$ cat config.mk
export PLATFORM = ihp-sg13g2
export DESIGN_NAME = alu_op_sequencer
export DESIGN_NICKNAME = d
export VERILOG_FILES = /design/src/rtl/alu_op_sequencer.sv
export SDC_FILE = /design/constraint.sdc
export NUM_CORES = 1
export LEC_CHECK = 0
export ABC_CLOCK_PERIOD_IN_PS = 1200
export CAP_MARGIN = 20
export CORE_MARGIN = 20
export CORE_UTILIZATION = 55
export DETAILED_ROUTE_END_ITERATION = 16
export DONT_BUFFER_PORTS = 1
export GPL_TIMING_DRIVEN = 0
export PLACE_DENSITY = 0.74
export SKIP_CTS_REPAIR_TIMING = 1
export SYNTH_ARGS = -nofsm -noshare
export SYNTH_HDL_FRONTEND = slang
export SYNTH_SLANG_ARGS = --single-unit
$ cat constraint.sdc
create_clock -name clk -period 1.2 [get_ports clk]
set_input_delay 0.18 -clock clk [delete_from_list [all_inputs] [get_ports clk]]
set_output_delay 0.18 -clock clk [all_outputs]
set_load 0.05 [all_outputs]
$ cat src/rtl/alu_op_sequencer.sv
`default_nettype none
// ============================================================================
// Module   : alu_op_sequencer
// Holds one ALU operation's operands for a per-class latency, then returns
// Result/ResultHi as one or two write-back beats.
// Revision : 1.0
// ============================================================================
module alu_op_sequencer #(
   parameter int unsigned MUL_LAT = 2,
   parameter int unsigned DIV_LAT = 8,
   parameter int unsigned FP_LAT  = 4
) (
   input  logic        clk,
   input  logic        reset_n,
   input  logic        req_valid,
   output logic        req_ready,
   input  logic [3:0]  req_op,
   input  logic [31:0] req_a,
   input  logic [31:0] req_b,
   input  logic [31:0] req_imm,
   input  logic [3:0]  req_rd,
   input  logic [3:0]  req_rdhi,
   input  logic        req_setflags,
   output logic [3:0]  alu_ctrl,
   output logic [31:0] alu_a,
   output logic [31:0] alu_b,
   output logic [31:0] alu_extimm,
   input  logic [31:0] alu_result,
   input  logic [31:0] alu_resulthi,
   input  logic [3:0]  alu_flags,
   output logic        wb_valid,
   input  logic        wb_ready,
   output logic [3:0]  wb_rd,
   output logic [31:0] wb_data,
   output logic        wb_last,
   output logic        flags_we,
   output logic [3:0]  flags,
   output logic        dz_err,
   output logic        busy
);

   typedef enum logic [1:0] {
      IDLE  = 2'd0,
      EXEC  = 2'd1,
      WB_LO = 2'd2,
      WB_HI = 2'd3
   } state_t;

   localparam logic [7:0] c_mul_cnt = 8'(MUL_LAT - 1);
   localparam logic [7:0] c_div_cnt = 8'(DIV_LAT - 1);
   localparam logic [7:0] c_fp_cnt  = 8'(FP_LAT - 1);

   state_t      state_q, state_d;
   logic [3:0]  op_q, op_d;
   logic [31:0] a_q, a_d;
   logic [31:0] b_q, b_d;
   logic [31:0] imm_q, imm_d;
   logic [3:0]  rd_q, rd_d;
   logic [3:0]  rdhi_q, rdhi_d;
   logic        setflags_q, setflags_d;
   logic [7:0]  cnt_q, cnt_d;
   logic        is_long_q, is_long_d;
   logic        dz_q, dz_d;
   logic [31:0] res_lo_q, res_lo_d;
   logic [31:0] res_hi_q, res_hi_d;
   logic [3:0]  flags_q, flags_d;
   logic        first_wb_q, first_wb_d;
   logic [7:0]  lat_cnt;

   always_comb begin
      case (req_op)
         4'b0101, 4'b0110, 4'b0111:          lat_cnt = c_mul_cnt;
         4'b0100:                            lat_cnt = c_div_cnt;
         4'b1000, 4'b1001, 4'b1110, 4'b1111: lat_cnt = c_fp_cnt;
         default:                            lat_cnt = 8'd0;
      endcase
   end

   always_comb begin
      state_d    = state_q;
      op_d       = op_q;
      a_d        = a_q;
      b_d        = b_q;
      imm_d      = imm_q;
      rd_d       = rd_q;
      rdhi_d     = rdhi_q;
      setflags_d = setflags_q;
      cnt_d      = cnt_q;
      is_long_d  = is_long_q;
      dz_d       = dz_q;
      res_lo_d   = res_lo_q;
      res_hi_d   = res_hi_q;
      flags_d    = flags_q;
      first_wb_d = 1'b0;
      wb_valid   = 1'b0;
      wb_rd      = 4'd0;
      wb_data    = 32'd0;
      wb_last    = 1'b0;
      dz_err     = 1'b0;

      case (state_q)
         IDLE: begin
            if (req_valid) begin
               op_d       = req_op;
               a_d        = req_a;
               b_d        = req_b;
               imm_d      = req_imm;
               rd_d       = req_rd;
               rdhi_d     = req_rdhi;
               setflags_d = req_setflags;
               cnt_d      = lat_cnt;
               is_long_d  = (req_op == 4'b0101) || (req_op == 4'b0110);
               dz_d       = (req_op == 4'b0100) && (req_b == 32'd0);
               state_d    = EXEC;
            end
         end
         EXEC: begin
            if (cnt_q == 8'd0) begin
               // Divide-by-zero still runs the full latency, then overrides the ALU
               if (dz_q) begin
                  res_lo_d = 32'hFFFF_FFFF;
                  res_hi_d = 32'd0;
                  flags_d  = 4'b1000;
               end else begin
                  res_lo_d = alu_result;
                  res_hi_d = alu_resulthi;
                  flags_d  = alu_flags;
               end
               dz_err     = dz_q;
               first_wb_d = 1'b1;
               state_d    = WB_LO;
            end else begin
               cnt_d = cnt_q - 8'd1;
            end
         end
         WB_LO: begin
            wb_valid = 1'b1;
            wb_rd    = rd_q;
            wb_data  = res_lo_q;
            wb_last  = !is_long_q;
            if (wb_ready) begin
               state_d = is_long_q ? WB_HI : IDLE;
            end
         end
         WB_HI: begin
            wb_valid = 1'b1;
            wb_rd    = rdhi_q;
            wb_data  = res_hi_q;
            wb_last  = 1'b1;
            if (wb_ready) begin
               state_d = IDLE;
            end
         end
         default: state_d = IDLE;
      endcase
   end

   assign req_ready  = (state_q == IDLE);
   assign busy       = (state_q != IDLE);
   assign flags_we   = (state_q == WB_LO) && first_wb_q && setflags_q;
   assign flags      = flags_q;
   assign alu_ctrl   = op_q;
   assign alu_a      = a_q;
   assign alu_b      = b_q;
   assign alu_extimm = imm_q;

   always_ff @(posedge clk or negedge reset_n) begin
      if (!reset_n) begin
         state_q    <= IDLE;
         op_q       <= 4'd0;
         a_q        <= 32'd0;
         b_q        <= 32'd0;
         imm_q      <= 32'd0;
         rd_q       <= 4'd0;
         rdhi_q     <= 4'd0;
         setflags_q <= 1'b0;
         cnt_q      <= 8'd0;
         is_long_q  <= 1'b0;
         dz_q       <= 1'b0;
         res_lo_q   <= 32'd0;
         res_hi_q   <= 32'd0;
         flags_q    <= 4'd0;
         first_wb_q <= 1'b0;
      end else begin
         state_q    <= state_d;
         op_q       <= op_d;
         a_q        <= a_d;
         b_q        <= b_d;
         imm_q      <= imm_d;
         rd_q       <= rd_d;
         rdhi_q     <= rdhi_d;
         setflags_q <= setflags_d;
         cnt_q      <= cnt_d;
         is_long_q  <= is_long_d;
         dz_q       <= dz_d;
         res_lo_q   <= res_lo_d;
         res_hi_q   <= res_hi_d;
         flags_q    <= flags_d;
         first_wb_q <= first_wb_d;
      end
   end

endmodule
`default_nettype wire

==> reports/metrics.cfg <==
[run_status]
status=complete, but fails checks
violations=hold timing, fanout limit, setup timing

[clock_tree]
cts_buffers=49
clk_latency_ns=0.37
cts_tree=built
cts_buffer_depth=3
cts_sinks=190
cts_max_level=5
path_clk_slew_ns=0.03
clockRootBuffer=buf_8

[synth]
seq_area_frac_synth_pct=59.9
syn_area_sq_um=15500
synth_nets=923
yosys.cell_types.count=29
synth_warnings=1
ys_ff_latch=190
synth.avg_cell_area_sq_um=20.9
synth_cells=742

[finish]
area_growth_pct=40.4
diodes=0
drive_above_1_share_pct=20.4
mostFrequentLayoutCell=dfrbpq_1
finalNetCount=1215
final_util_pct=80.1
mostFrequentLayoutCells=dfrbpq_1 (188), dlygate4sd3_1 (173), mux2_1 (113)
final_cells=1035

[critical_path]
r2r-end=alu_extimm[24]
end_kind=output pin
path_max_fanout=4
worst-setup-path-type=reg2out
arrival_ns=1.56
startpoint=state_q[1]
cp.required_ns=1.02
r2r_cells=11
r2r_start=state_q[1]
reg2reg_slack_ns=-0.44
critPathLaunchType=flip-flop

[routing]
drc=0
wl_metal2_mm=22.8
metal4_length_mm=1.53
vias_per_cell=6.70
metal3_length_mm=17.4
firstDrtPassIters=4
drtAntennaViolNets=0
wl_mm=41.8
wire_per_inst_um=40.3
drtIter0Drc=457
vias=6930

[power_and_ir_drop]
power_uw=31600
p_leak_uw=0.608
p_per_area_nw_per_um2=1450
irDropWorstVdd_mv=37.4

[timing]
rsz0062_at_grt=true
final.setup.worst_slack_ns=-0.544
whs_ns=-0.0777
maxSlewHeadroom_pct=84.3
final-hold-violation-count=128
skew_ns=0.00583
fmax_mhz=573
drv_fanout=1
min_period_ns=1.74
worst_pin_slew_ns=0.394
drv_slew=0
period_share_pct=145
tns_ns=-66.42
setup_violations=228

[hold_path]
hp-class=in2async

[floorplanning]
die-width_um=208
num_rows=43
dieArea_sq_um=43300
die_h_um=208
initial_utilization_pct=57.1
nWellTaps=0
boundaryPins=327
core_area_sq_um=27200

[global_routing]
grt_usage_pct=10.4
overflow=0
grt_max_degree=191
grt_pass1_wl_mm=49.5
grt_pass1_vias=6171
antenna_found_initial=0

[placement]
port_buffers=0
gp_congestion=0.638
dpl.hpwl_mm=27.8
place_inst=788

[flow_run]
maxCapViolCount=0

[how the worst max path moves through the flow]
| stage | slack (ns) | to |
|---|---|---|
| final | -0.54 | dz_err |
| after global routing | -0.64 | dz_err |
| after CTS | -0.80 | dz_err |
| after detailed placement | -0.76 | alu_b[5] |
| after global placement | -0.25 | dz_q |
| after floorplan | -0.04 | dz_err |
[report_power, final]
group | internal (uW) | switching [uW]
Combinational | 4710 | 3860
Sequential | 12800 | 4330
Clock | 3970 | 1960
Total | 21500 | 10100
[cell families (layout without fill, tap and decap cells)]
| logic type | count (synthesis) | in the layout | share of synthesized area [%] |
|---|---|---|---|
| and+or+nand+nor | 221 | 221 | 12.8 |
| DFF | 190 | 190 | 59.9 |
| AOI/OAI and AO/OA | 120 | 120 | 7.19 |
| muxes | 114 | 114 | 13.4 |
| buffers and inverters | 93 | 386 | 6.29 |
| xor gates and xnor gates | 4 | 4 | 0.374 |
[layer usage]
layer   up-vias  GRT usage [%]  share of wire, %
Metal1     3265              -                 -
Metal2     3412           26.2                55
Metal3      251           16.5                42
Metal4        2          0.135               3.7
Metal5        -              0             0.012
[state kept, by name, indices dropped and copies added, names as in the netlist, 2 cells and up]
name and flops:
cnt_q 8, alu_ctrl 4, alu_b 32, rdhi_q 4
rd_q 4, res_lo_q 32, res_hi_q 32, flags 4
state_q 2, alu_a 32, alu_extimm 32
[synthesized netlist by cell type]
cell type / n / area, sq um
inv_1: 42 / 229
nor3_1: 14 / 127
xor2_1: 1 / 14.5
mux4_1: 1 / 38.1
dfrbpq_1: 190 / 9310
xnor2_1: 3 / 43.5
buf_16: 3 / 136
nand4_1: 4 / 43.5
nor2_1: 8 / 58.1
o21ai_1: 77 / 699
a21o_1: 2 / 25.4
buf_2: 11 / 99.8
nand2_1: 109 / 791
buf_8: 11 / 259
nor3_2: 22 / 359
and3_1: 1 / 12.7
or4_1: 1 / 14.5
nor4_1: 8 / 87.1
nor2_2: 1 / 10.9
buf_1: 17 / 123
buf_4: 9 / 131
a21oi_1: 37 / 336
nand2b_1: 3 / 27.2
a221oi_1: 4 / 58.1
nor2b_1: 3 / 27.2
mux2_1: 113 / 2050
nand3_1: 8 / 72.6
and2_1: 38 / 345
and4_1: 1 / 14.5
[critical path, cell delays in order, from the launching register on]
cell	delay (ns)
dfrbpq_2	0.27
buf_8	0.11
nor2b_2	0.04
buf_2	0.08
nand4_1	0.14
buf_4	0.13
buf_16	0.08
buf_16	0.07
buf_16	0.07
nor2_2	0.21
[cell type report]
class	instances	area, sq um
Sequential cell	190	9310
Fill cell	850	5410
Multi-Input combinational cell	459	5370
Timing Repair Buffer	241	4190
Clock buffer	50	1510
Buffer	51	1200
Inverter	42	234
Clock inverter	2	10.9
[through the flow]
stage | area [sq um] | setup WS, ns
2_1_floorplan | 15700 | -0.0401
6_report | 21800 | -0.544
5_1_grt | 21800 | -0.636
4_1_cts | 17600 | -0.801
3_5_place_dp | 16100 | -0.760
3_3_place_gp | 15700 | -0.250
No activity file was read; power rests on OpenSTA's default activity.
